**config.mk**
```make
export PLATFORM = asap7
export DESIGN_NAME = seq_frame_tx
export DESIGN_NICKNAME = d
export VERILOG_FILES = /design/src/rtl/seq_frame_pkg.sv /design/src/rtl/seq_stuff_mon.sv /design/src/rtl/seq_frame_tx.sv
export SDC_FILE = /design/constraint.sdc
export NUM_CORES = 1
export LEC_CHECK = 0
export ABC_AREA = 1
export BUFFER_PORTS_ARGS = -buffer_cell BUFx2_ASAP7_75t_R
export CELL_PAD_IN_SITES_DETAIL_PLACEMENT = 1
export CELL_PAD_IN_SITES_GLOBAL_PLACEMENT = 1
export CORE_UTILIZATION = 50
export CORNER = TC
export DETAILED_ROUTE_END_ITERATION = 8
export GPL_TIMING_DRIVEN = 0
export HOLD_SLACK_MARGIN = 2.0
export PLACE_DENSITY = 0.83
export SYNTH_ARGS = -nofsm -noshare
export SYNTH_HDL_FRONTEND = slang
export SYNTH_SLANG_ARGS = --single-unit
```
**constraint.sdc**
```tcl
# times in ps, capacitances in fF
create_clock -name clk -period 568 [get_ports clk]
set_input_delay 0 -clock clk [delete_from_list [all_inputs] [get_ports clk]]
set_output_delay 0 -clock clk [all_outputs]
set_load 1 [all_outputs]
```
**src/rtl/seq_frame_pkg.sv**
```systemverilog
// Shared constants and state encoding for the 1011-sync serial frame transmitter
// and its matching stuffing monitor.
package seq_frame_pkg;

   localparam logic [3:0]  SYNC_PATTERN  = 4'b1011;
   localparam int unsigned SYNC_LEN      = 4;
   localparam logic [2:0]  STUFF_TRIGGER = 3'b101;
   // Last three line bits once the sync field has gone out.
   localparam logic [2:0]  SYNC_TAIL     = SYNC_PATTERN[2:0];

   typedef enum logic [2:0] {
      ST_IDLE  = 3'd0,
      ST_SYNC  = 3'd1,
      ST_DATA  = 3'd2,
      ST_STUFF = 3'd3,
      ST_GAP   = 3'd4
   } state_t;

endpackage

```
**src/rtl/seq_stuff_mon.sv**
```systemverilog
// Three-bit line history; flags when the bit now on the line completes 101,
// meaning a zero must be stuffed next so 1011 cannot form.
module seq_stuff_mon
   import seq_frame_pkg::*;
(
   input  logic clk,
   input  logic rst,
   input  logic load,
   input  logic shift,
   input  logic bit_in,
   output logic stuff_req
);

   logic [2:0] history;

   always_ff @(posedge clk or negedge rst) begin
      if (!rst) begin
         history <= '0;
      end else if (load) begin
         history <= SYNC_TAIL;
      end else if (shift) begin
         history <= {history[1:0], bit_in};
      end
   end

   // bit_in is the bit currently on the line, so the check includes it.
   assign stuff_req = ({history[1:0], bit_in} == STUFF_TRIGGER);

endmodule

```
**src/rtl/seq_frame_tx.sv**
```systemverilog
// Serial frame transmitter: 1011 sync, MSB-first payload with zero stuffing
// so 1011 never reappears, then a forced idle gap.
module seq_frame_tx
   import seq_frame_pkg::*;
#(
   parameter int DATA_W   = 8,
   parameter int GAP_BITS = 2
) (
   input  logic              clk,
   input  logic              rst,
   input  logic [DATA_W-1:0] data_in,
   input  logic              data_valid,
   output logic              data_ready,
   output logic              tx_bit,
   output logic              tx_active,
   output logic              frame_done
);

   localparam int BCNT_W = $clog2(DATA_W + 1);
   localparam int GCNT_W = $clog2(GAP_BITS + 1);
   localparam logic [BCNT_W-1:0] BITS_LAST = BCNT_W'(DATA_W);
   localparam logic [BCNT_W-1:0] BCNT_ONE  = BCNT_W'(1);
   localparam logic [GCNT_W-1:0] GAP_INIT  = GCNT_W'(GAP_BITS);
   localparam logic [GCNT_W-1:0] GAP_ONE   = GCNT_W'(1);
   localparam logic [1:0]        SYNC_LAST = 2'(SYNC_LEN - 1);
   localparam logic [1:0]        SYNC_ONE  = 2'd1;

   state_t            state;
   logic [DATA_W-1:0] shreg;
   logic [BCNT_W-1:0] bit_cnt;
   logic [GCNT_W-1:0] gap_cnt;
   logic [1:0]        sync_idx;
   logic              hs;
   logic              sync_end;
   logic              send_payload;
   logic              stuff_req;

   assign hs       = data_valid & data_ready;
   assign sync_end = (state == ST_SYNC) && (sync_idx == SYNC_LAST);
   // A payload bit is loaded onto the line at this edge.
   assign send_payload = sync_end
                      || ((state == ST_DATA) && !stuff_req && (bit_cnt != BITS_LAST))
                      || ((state == ST_STUFF) && (bit_cnt != BITS_LAST));

   seq_stuff_mon u_stuff_mon (
      .clk       (clk),
      .rst       (rst),
      .load      (sync_end),
      .shift     ((state == ST_DATA) || (state == ST_STUFF)),
      .bit_in    (tx_bit),
      .stuff_req (stuff_req)
   );

   always_ff @(posedge clk) begin
      if (hs) begin
         shreg <= data_in;
      end else if (send_payload) begin
         shreg <= {shreg[DATA_W-2:0], 1'b0};
      end
   end

   always_ff @(posedge clk or negedge rst) begin
      if (!rst) begin
         state      <= ST_GAP;
         gap_cnt    <= GAP_INIT;
         sync_idx   <= '0;
         bit_cnt    <= '0;
         tx_bit     <= 1'b0;
         tx_active  <= 1'b0;
         data_ready <= 1'b0;
         frame_done <= 1'b0;
      end else begin
         frame_done <= 1'b0;
         case (state)
            ST_IDLE: begin
               if (hs) begin
                  state      <= ST_SYNC;
                  sync_idx   <= '0;
                  bit_cnt    <= '0;
                  tx_bit     <= SYNC_PATTERN[SYNC_LAST];
                  tx_active  <= 1'b1;
                  data_ready <= 1'b0;
               end
            end
            ST_SYNC: begin
               if (sync_end) begin
                  state   <= ST_DATA;
                  tx_bit  <= shreg[DATA_W-1];
                  bit_cnt <= bit_cnt + BCNT_ONE;
               end else begin
                  sync_idx <= sync_idx + SYNC_ONE;
                  tx_bit   <= SYNC_PATTERN[SYNC_LAST - sync_idx - SYNC_ONE];
               end
            end
            ST_DATA, ST_STUFF: begin
               if ((state == ST_DATA) && stuff_req) begin
                  state  <= ST_STUFF;
                  tx_bit <= 1'b0;
               end else if (send_payload) begin
                  state   <= ST_DATA;
                  tx_bit  <= shreg[DATA_W-1];
                  bit_cnt <= bit_cnt + BCNT_ONE;
               end else begin
                  state      <= ST_GAP;
                  gap_cnt    <= GAP_INIT;
                  tx_bit     <= 1'b0;
                  tx_active  <= 1'b0;
                  frame_done <= 1'b1;
               end
            end
            ST_GAP: begin
               if (gap_cnt == GAP_ONE) begin
                  state      <= ST_IDLE;
                  data_ready <= 1'b1;
               end else begin
                  gap_cnt <= gap_cnt - GAP_ONE;
               end
            end
            default: begin
               state      <= ST_GAP;
               gap_cnt    <= GAP_INIT;
               tx_bit     <= 1'b0;
               tx_active  <= 1'b0;
               data_ready <= 1'b0;
            end
         endcase
      end
   end

endmodule
```
==> results of run 1 <==
state kept, by name, indices dropped and copies added, names as in the netlist:
signal / count
shreg: 8
bit_cnt: 4
state: 3
gap_cnt: 2
sync_idx: 2
u_stuff_mon.history: 2
data_ready: 1
frame_done: 1
tx_active: 1
tx_bit: 1
cell usage in the layout (no fill, tap or decap), drive strengths merged, types with 2 or more instances in the layout:
cell type / n
AND2: 4
OAI21: 21
DFFHQN: 8
AND4: 2
BUF: 49
NOR2: 24
DFFASRHQN: 17
INV: 25
NAND3: 3
OR2: 2
OA21: 3
AOI21: 8
TIEHI: 17
AO21: 12
OR3: 3
AND3: 5
NAND2: 19
power breakdown:
group	internal, mW	total [mW]	switching, mW
logic	0.0820	0.200	0.118
clock network	0.00722	0.0229	0.0157
registers	0.0851	0.107	0.0224
worst max-delay path, stage by stage, from the launching register on:
cell,delay [ps]
DFFASRHQNx1,101
NAND2x2,43
NOR2x1,28
NAND2x1,29
AND4x1,42
OA21x2,27
cell families (layout without fill, tap and decap cells):
kind of cell	after synthesis	after routing	synth area share
simple gates	63	63	0.283
compound gates	48	48	0.236
buf+inv	29	74	0.0887
flops	25	25	0.390
other cells	1	17	0.00194
layout make-up:
cell class | instances | share of cell area
well taps | 48 | 0.0502
plain buffers | 4 | 0.0251
tie cells | 17 | 0.0267
inverters | 25 | 0.0465
clock buffers | 4 | 0.0105
multi-input cells | 111 | 0.419
repair buffers | 41 | 0.107
flip-flops and latches | 25 | 0.315
through the flow:
step           std cells  utilization  area [µm²]
2_1_floorplan        182            -        23.2
3_3_place_gp         244        0.596        25.6
3_5_place_dp         244        0.596        25.6
4_1_cts              275        0.648        27.9
5_1_grt              275        0.648        27.9
6_report             275        0.648        27.9
synthesized netlist by cell type, drive strengths merged:
library cell | number | area (µm²)
NOR3 | 1 | 0.160
AND2 | 4 | 0.350
OAI21 | 21 | 2.45
OA21 | 3 | 0.306
OR2 | 2 | 0.175
AOI22 | 1 | 0.146
NOR2 | 24 | 2.27
OAI22 | 1 | 0.146
AOI21 | 8 | 0.933
OA211 | 1 | 0.117
INV | 25 | 1.30
AO21 | 12 | 1.05
BUF | 4 | 0.700
DFFASRHQN | 17 | 6.44
NAND2 | 19 | 1.90
NAND3 | 3 | 0.612
DFFHQN | 8 | 2.33
TIEHI | 1 | 0.0437
OR3 | 3 | 0.262
AND3 | 5 | 0.437
AOI211 | 1 | 0.175
AND4 | 2 | 0.204
final timing paths:
path	start	end	slack (ps)	cells past startpoint
min in group clk	data_valid	shreg[2]	14	6
setup / recovery	state[1]	sync_idx[1]	284	5
max in group asynchronous	rst	gap_cnt[1]	509	5
hold / removal	rst	tx_active	13	5
hold reg to reg	shreg[1]	shreg[1]	53	1
setup reg to reg	state[1]	sync_idx[1]	284	5
metal layers:
metal	vias to the layer above	routed length (µm)
M1	639	-
M2	920	170
M3	64	269
M4	11	22
M5	0	11
M6	0	0
M7	-	0
==> reports/results.txt, run 1 <==
Fmax = 3.53 GHz
Via/cell ratio = 5.94
1st-pass router iterations = 2
Num Clock Sinks = 25
Power Density = 11800 nW/µm²
First-pass GRT wire length = 778 µm
Tot Pwr = 0.330 mW
M4 GRT Util = 0.0140
Filler cell count = 344
Max Slew Vio Count = 0
Worst slew pin tran = 91.2 ps
Synth Warn # = 1
Root buf cell = BUFx2
Pleak = 21.4 nW
CTS max path bufs = 2
Cts hold-fix bufs = 27
Tcrit/Tclk final = 0.499
#FFs+latches synth = 25
Final nets = 239
Port buffer count = 14
CTS buffer count = 3
Post-CTS Setup Inserts = 0
H-tree depth = 1
Final ANT Viol Nets = 0
Die height = 8.71 µm
PostCTS Resize Cnt = 0
WP data arrival = 322 ps
Part of the Yosys area used for sequential elements = 0.390
Mapped Cells = 166
Crit. End Element = register
Cell area after synthesis = 22.5 µm²
Worst clock skew = 4.54 ps
Seq. cell area = 8.78 µm²
Avg Synthesized Cell Area = 0.136 µm²
Die width = 8.71 µm
Max Cap Viol = 0
GR peak layer = M3
Std cell rows = 24
Routed vias = 1634
Dpl ws = 288 ps
Startpoint Class = register
Netlist cell types = 29
WHS = 13.0 ps
Clock Latency Late Sink = 50 ps
Worst-path clk slew = 43 ps
Wire length per cell = 1.72 µm
Unrepaired setup endpoints after global routing = no
Tmin final = 284 ps
Area of the multi-input gates = 11.7 µm²
Die ar. = 75.8 µm²
Setup Crit Path Kind = register to register
Routability cong. = 0.505
HPWL Detailed = 322 µm
CP max FO = 5
Initial Utilization = 0.523
M2 Usage GRT = 0.164
Hold Crit Class = input port to async pin
Area growth syn-to-layout = 23.9%
Status = finished, final reports clean
Total GRT Usage = 0.0807
Final hold violations = 0
DR DRC count = 0
Req. time, crit path = 607 ps
I/O Pins = 15
GR Util M3 = 0.186
Share of cells above drive strength 1 = 0.326
Pin count of the biggest net entering global routing = 18
Starting DRT DRC Count = 10
Peak VDD IR = 2.27 mV
Setup ws final = 284 ps
Global route overflow = 0
Antenna diodes = 0
Vias in the first global route = 1659
Worst slew margin = 0.715
Total Neg Setup Slack = 0 ps
TritonCTS clock tree = done
Core ar. = 43.0 µm²
Final WL = 473 µm
Final setup vio count = 0
(Power assumes the default switching activity.)
==> run 2, diff against run 1 <==
- ABC_AREA: 1 -> 0
- CORE_UTILIZATION: 50 -> 42
- PLACE_DENSITY: 0.83 -> 0.75
- clock period: 568 -> 260 ps (I/O delays scaled with it)
==> run 2 against run 1 <==
The run now ends with negative setup slack unresolved. Die area up 6.3%. Area after synthesis down 9.1%. Sequential power down 17%. Count of clock-buffer cells in the layout unchanged. Core utilization down 2.2 points. Cell area up 4.8%. Final cell count up 6.9%. Via count up 13%. First-iteration DRC count up 30%. Critical endpoint is now shreg[1]. Largest cell class unchanged. Highest routed layer unchanged.
==> reports/results.txt, run 2 <==
Status = finished with violations
Failing checks = negative setup slack
Cell area after synthesis = 20.5 µm² (-9.1%)
Port buffer count = 13 (-1)
CP max FO = 7 (+2)
Largest register FFs = 8 (unchanged)
Dpl ws = -29.1 ps (-317 ps)
1st-pass router iterations = 2 (unchanged)
Final setup vio count = 2 (+2)
Avg Synthesized Cell Area = 0.137 µm² (+1.3%)
Design Area, Final = 29.2 µm² (+4.8%)
Most frequent cells in the layout = 53 x BUFx2, 27 x BUFx3, 20 x INVx1
Final WL = 594 µm (+26%)
Placed insts = 228 (-6.6%)
Initial Utilization = 0.439 (-0.0843)
Hold Crit Class = input port to async pin
Fmax = 3.84 GHz (+8.9%)
Worst clock skew = 6.07 ps (+1.53 ps)
Max Slew Vio Count = 0 (unchanged)
Layout Cells excl Fill = 294 (+6.9%)
Worst slew pin tran = 79.4 ps (-11.8 ps)
#FFs+latches synth = 25 (unchanged)
Die ar. = 80.7 µm² (+6.3%)
Clk network pwr share = 0.381 (+0.312)
Filler cell count = 380 (+10%)
Post-synth top area share = 0.315 (+0.0285)
I/O Pins = 15 (unchanged)
Unrepaired setup endpoints after global routing = yes
Total GRT Usage = 0.0854 (+0.00470)
Synth Warn # = 1 (unchanged)
Root buf cell = BUFx2
Worst slew margin = 0.752 (+0.0367)
Reg power frac = 0.531 (+0.206)
First-pass GRT wire length = 853 µm (+9.6%)
Combinational share of power = 0.088 (-0.518)
Final ANT Viol Nets = 0 (unchanged)
Tcrit/Tclk final = 1.00 (+0.502)
Pleak = 31.9 nW (+49%)
HPWL Detailed = 310 µm (-3.5%)
Wire length per cell = 2.02 µm (+17%)
Max Cap Viol = 0 (unchanged)
WHS = 10.9 ps (-2.13 ps)
Netlist cell types = 33 (+14%)
Startpoint Class = register
Antenna diodes = 0 (unchanged)
Peak VDD IR = 2.20 mV (-3.1%)
Primary FF master, synth = DFFASRHQNx1
Final hold violations = 0 (unchanged)
CTS max path bufs = 2 (unchanged)
Core ar. = 46.7 µm² (+8.4%)
Pin count of the biggest net entering global routing = 18 (unchanged)
Tmin final = 260 ps (-23.1 ps)
Routed vias = 1845 (+13%)
CTS buffer count = 3 (unchanged)
Top reg by flops = shreg
Mapped Cells = 149 (-10%)
Routability cong. = 0.506 (+0.36%)
Most frequent cell after synthesis = INVx1
Crit. End Element = register
Worst-path clk slew = 46 ps (+3 ps)
WP data arrival = 299 ps (-24 ps)
Share of cells above drive strength 1 = 0.496 (+0.170)
Num Clock Sinks = 25 (unchanged)
Area growth syn-to-layout = 42.7%
Core Util, Final = 0.626 (-0.0218)
Global route overflow = 0 (unchanged)
Most frequent cells after synthesis = 21 x INVx1, 17 x DFFASRHQNx1, 10 x OR2x2
TritonCTS clock tree = done
Yosys top cell by area = DFFASRHQNx1
Clock Latency Late Sink = 52 ps (+2 ps)
Net Sw Frac = 0.253 (-0.219)
Tot Pwr = 0.167 mW (-50%)
Placed inst area = 23.6 µm² (-7.8%)
Switching power = 0.0422 mW (-73%)
Via/cell ratio = 6.28 (+5.6%)
Most common cell after layout, fill and taps aside = BUFx2
Part of the Yosys area used for sequential elements = 0.429 (+0.0389)
Regs by FF count = shreg x8, bit_cnt x4, state x3
Cell Int Power = 0.124 mW (-29%)
Final nets = 256 (+7.1%)
Req. time, crit path = 298 ps (-308 ps)
H-tree depth = 1 (unchanged)
Starting DRT DRC Count = 13 (+3)
Vias in the first global route = 1797 (+8.3%)
Asr flop ratio synth = 0.680 (unchanged)
Power Density = 5700 nW/µm² (-52%)
Setup ws final = -0.458 ps (-285 ps)
DR DRC count = 0 (unchanged)
Total Neg Setup Slack = -0.712 ps (-0.712 ps)
Setup Crit Path Kind = register to register
Die height = 8.98 µm (+3.1%)
Std cell rows = 25 (+4.2%)
Synth area leaders = DFFASRHQNx1 31%, DFFHQNx1 11%, AOI21x1 5.1%, AO32x1 4.6%, INVx1 4.5%
Die width = 8.98 µm (+3.1%)
## run 2: changes by cell type after synthesis, moves of 3 or more
cell / delta
OR2x2: +8
AND3x1: +3
NOR2x2: -3
NOR2x1: -17
INVx2: -3
BUFx2: +4
INVx1: +3
NAND2x1: -10
AO32x1: +8
OR3x1: +4
OAI21x1: -16
AO21x1: -6
## run 2: cells by family (layout without fill, tap and decap cells)
family / after synthesis / count (layout) / synth area share
other: 1 / 17 / 0.00214
flip-flops: 25 / 25 / 0.429
buffers and inverters: 31 / 110 / 0.0933
XOR/XNOR: 1 / 1 / 0.00783
AO/OA/AOI/OAI: 44 / 44 / 0.249
AND/OR/NAND/NOR: 47 / 47 / 0.219
## run 2: cell type report
class	count	area [µm²]	share of cell area
Sequential cell	25	8.78	0.300
Clock buffer	4	0.423	0.0145
Buffer	8	0.875	0.0299
Tie cell	17	0.744	0.0254
Multi-Input combinational cell	92	9.93	0.340
Tap cell	50	1.46	0.0499
Inverter	23	1.06	0.0364
Timing Repair Buffer	75	5.95	0.204
## run 2: repair_timing
action | in CTS | in global routing
setup buffers | 18 | 10
endpoints found under the hold margin | 27 | 1
hold buffers | 31 | 1
pin swaps | 6 | 8
gates cloned | 1 | 1
gates resized for setup | 4 | 4
setup endpoints to repair | 14 | 12
## run 2: routing by layer
metal	vias up	wire, µm	global-route usage
M5	0	13	0.0176
M6	0	0	0
M7	-	0	0
M2	1046	200	0.178
M4	15	40	0.0147
M1	689	-	-
M3	95	340	0.197
## run 2: final timing paths
kind / from / end / slack, ps / cells past startpoint
worst min register to register: gap_cnt[0] / gap_cnt[0] / 59 / 1
min in group clk: data_valid / shreg[7] / 12 / 4
worst max register to register: tx_bit / shreg[1] / -0.5 / 6
worst max-delay path: tx_bit / shreg[1] / -0.5 / 6
max in group asynchronous: rst / gap_cnt[1] / 197 / 5
worst min-delay path: rst / sync_idx[0] / 11 / 5
## run 2: power by group through the flow
stage | combinational, mW | sequential (mW) | clock (mW)
floorplan | 0.00239 | 0.0922 | 0
global placement | 0.00620 | 0.0922 | 0
detailed placement | 0.00630 | 0.0922 | 0
CTS | 0.0138 | 0.0883 | 0.0646
global route | 0.0155 | 0.0883 | 0.0667
finish | 0.0147 | 0.0884 | 0.0634
## run 2: critical path, stage by stage (launching register included)
cell and delay [ps]:
DFFASRHQNx1 82, INVx2 15, AND4x2 42, OA33x2 38, BUFx4f 25, OR2x2 20, AO32x1 26
==> run 3, diff against run 2 <==
- CORE_ASPECT_RATIO: not set -> 0.6
==> run 3 against run 2 <==
The run still ends with negative setup slack unresolved. Sequential share of layout area increased by 0.53 points. Clock power rose by 2%. Flip-flop and latch count unchanged. Highest routed layer unchanged.
==> reports/results.txt, run 3 (synthesis results as in run 2) <==
Status = finished with violations
Failing checks = negative setup slack
Crit. End Element = register
Vias in the first global route = 1709 (-4.9%)
CP cell instances = BUFx6f, NAND2x2, OR2x2, OA33x2, BUFx6f, OR2x2, AO32x2
Fmax = 3.70 GHz (-3.7%)
M4 GRT Util = 0.0250 (+0.0103)
TritonCTS clock tree = done
Hold Crit Class = input port to async pin
Startpoint Class = register
Port buffer count = 13 (unchanged)
Area growth syn-to-layout = 40.2%
M2 Usage GRT = 0.177 (-0.000944)
Most common cell after layout, fill and taps aside = BUFx2
I/O Pins = 15 (unchanged)
Crit-path max cell delay = 67 ps (-14 ps)
Initial Utilization = 0.445 (+0.00640)
CTS buffer count = 3 (unchanged)
Total GRT Usage = 0.0819 (-0.00349)
Internal reg-to-reg setup slack = -10 ps (-10 ps)
Clock Latency Late Sink = 53 ps (about the same)
CTS max path bufs = 2 (unchanged)
Die width = 11.0 µm (+23%)
GR Util M3 = 0.174 (-0.0228)
R2r endpoint = shreg[7]
Core ar. = 46.0 µm² (-1.4%)
Most frequent cells in the layout = 51 x BUFx2, 22 x BUFx3, 20 x INVx1
Std cell rows = 19 (-24%)
Tmin final = 270 ps (+9.97 ps)
Core Util, Final = 0.624 (-0.00196)
Die height = 7.41 µm (-18%)
Unrepaired setup endpoints after global routing = yes
Max Slew Vio Count = 0 (unchanged)
Antenna diodes = 0 (unchanged)
Max Cap Viol = 0 (unchanged)
Starting DRT DRC Count = 29 (+16)
Total Neg Setup Slack = -52.1 ps (-51.4 ps)
First-pass GRT wire length = 817 µm (-4.2%)
Placed insts = 216 (-5.3%)
H-tree depth = 1 (unchanged)
Tcrit/Tclk final = 1.04 (+0.0384)
Final hold violations = 0 (unchanged)
HPWL Detailed = 319 µm (+2.9%)
Pin count of the biggest net entering global routing = 18 (unchanged)
Power Density = 5840 nW/µm² (+2.5%)
Via/cell ratio = 6.44 (+2.5%)
Seq. cell area = 8.78 µm² (unchanged)
R2R Path Start = state[1]
Worst slew pin tran = 80.7 ps (+1.32 ps)
CP top delay family = compound AO/OA/AOI/OAI gates
Worst clock skew = 5.54 ps (-0.528 ps)
Routability cong. = 0.566 (+12%)
Worst path slowest cell = DFFASRHQNx1
Filler cell count = 371 (-2.4%)
Setup Crit Path Kind = register to register
Global route overflow = 0 (unchanged)
Worst-path clk slew = 45 ps (about the same)
Num Clock Sinks = 25 (unchanged)
Worst slew margin = 0.748 (-0.00411)
Setup ws final = -10.4 ps (-9.97 ps)
Largest register FFs = 8 (unchanged)
Req. time, crit path = 313 ps (+15 ps)
Routed vias = 1789 (-3.0%)
Placed inst area = 23.3 µm² (-1.5%)
DR DRC count = 0 (unchanged)
GR peak layer = M2
Bufs and invs on worst path = 2 (unchanged)
Peak VDD IR = 2.29 mV (+3.7%)
Root buf cell = BUFx2
Wire length per cell = 2.00 µm (-1.0%)
1st-pass router iterations = 4 (+2)
WP data arrival = 324 ps (+25 ps)
Design Area, Final = 28.7 µm² (-1.7%)
Regs by FF count = shreg x8, bit_cnt x4, state x3
Final ANT Viol Nets = 0 (unchanged)
Share of cells above drive strength 1 = 0.488 (-0.00840)
Top reg by flops = shreg
Final nets = 252 (-1.6%)
Die ar. = 81.6 µm² (+1.1%)
Area of the multi-input gates = 9.87 µm² (-0.59%)
Final setup vio count = 9 (+7)
Layout Cells excl Fill = 278 (-5.4%)
R2R depth = 7 (+1)
Pleak = 31.9 nW (about the same)
Final WL = 556 µm (-6.4%)
CP max FO = 5 (-2)
[run 3: cell types whose count changed in the layout (fill, tap and decap cells not counted), sizes merged]
cell  before  now
BUF       87   83
[run 3: where the power goes]
part / internal [mW] / switching, mW / total [mW]
registers: 0.0883 / 0 / 0.0883
logic: 0.00788 / 0.00686 / 0.0148
clock network: 0.0281 / 0.0364 / 0.0645
total: 0.124 / 0.0433 / 0.168
[run 3: metrics by stage]
stage | worst slack (ps) | power, mW | hold slack, ps
after global placement | -30.3 | 0.0984 | 12.7
final | -10.4 | 0.168 | 10.2
after global routing | -11.9 | 0.172 | 10.0
after CTS | -5.29 | 0.167 | 2.04
after floorplan | -8.43 | 0.0946 | -26.7
after detailed placement | -31.4 | 0.0986 | 13.2
[run 3: final cells by class]
| cell class | count | area share |
|---|---|---|
| buffer | 8 | 0.0310 |
| clock buffer | 4 | 0.0147 |
| inverter | 23 | 0.0376 |
| multi-input combinational | 92 | 0.344 |
| sequential | 25 | 0.306 |
| tap | 38 | 0.0386 |
| tie | 17 | 0.0259 |
| timing repair buffer | 71 | 0.203 |
[run 3: worst max path at each step]
stage               slack, ps      from  depth (start not counted)         end
floorplan                  -8  state[1]                          6  bit_cnt[0]
detailed placement        -31  state[1]                          6  bit_cnt[0]
CTS                        -5  state[1]                          7  gap_cnt[1]
global route              -12  state[1]                          7    shreg[7]
finish                    -10  state[1]                          7    shreg[7]
global placement          -30  state[1]                          6    shreg[7]
[run 3: metal layers]
| layer | wire (µm) | part of all wire |
|---|---|---|
| M7 | 0 | 0 |
| M5 | 15 | 0.027 |
| M2 | 210 | 0.38 |
| M6 | 0 | 0 |
| M3 | 282 | 0.51 |
| M4 | 47 | 0.085 |
[run 3: what timing repair did]
action / CTS / global route
pin swaps: 5 / 11
endpoints found under the setup margin: 14 / 13
setup buffers: 10 / 15
endpoints found under the hold margin: 27 / 1
hold buffers: 31 / 1
gates cloned: 0 / 1
resized for setup: 3 / 5
[run 3: worst min-delay path: stages]
cell   delay, ps
BUFx2         13
BUFx2         16
BUFx2         16
BUFx2         16
BUFx2         43
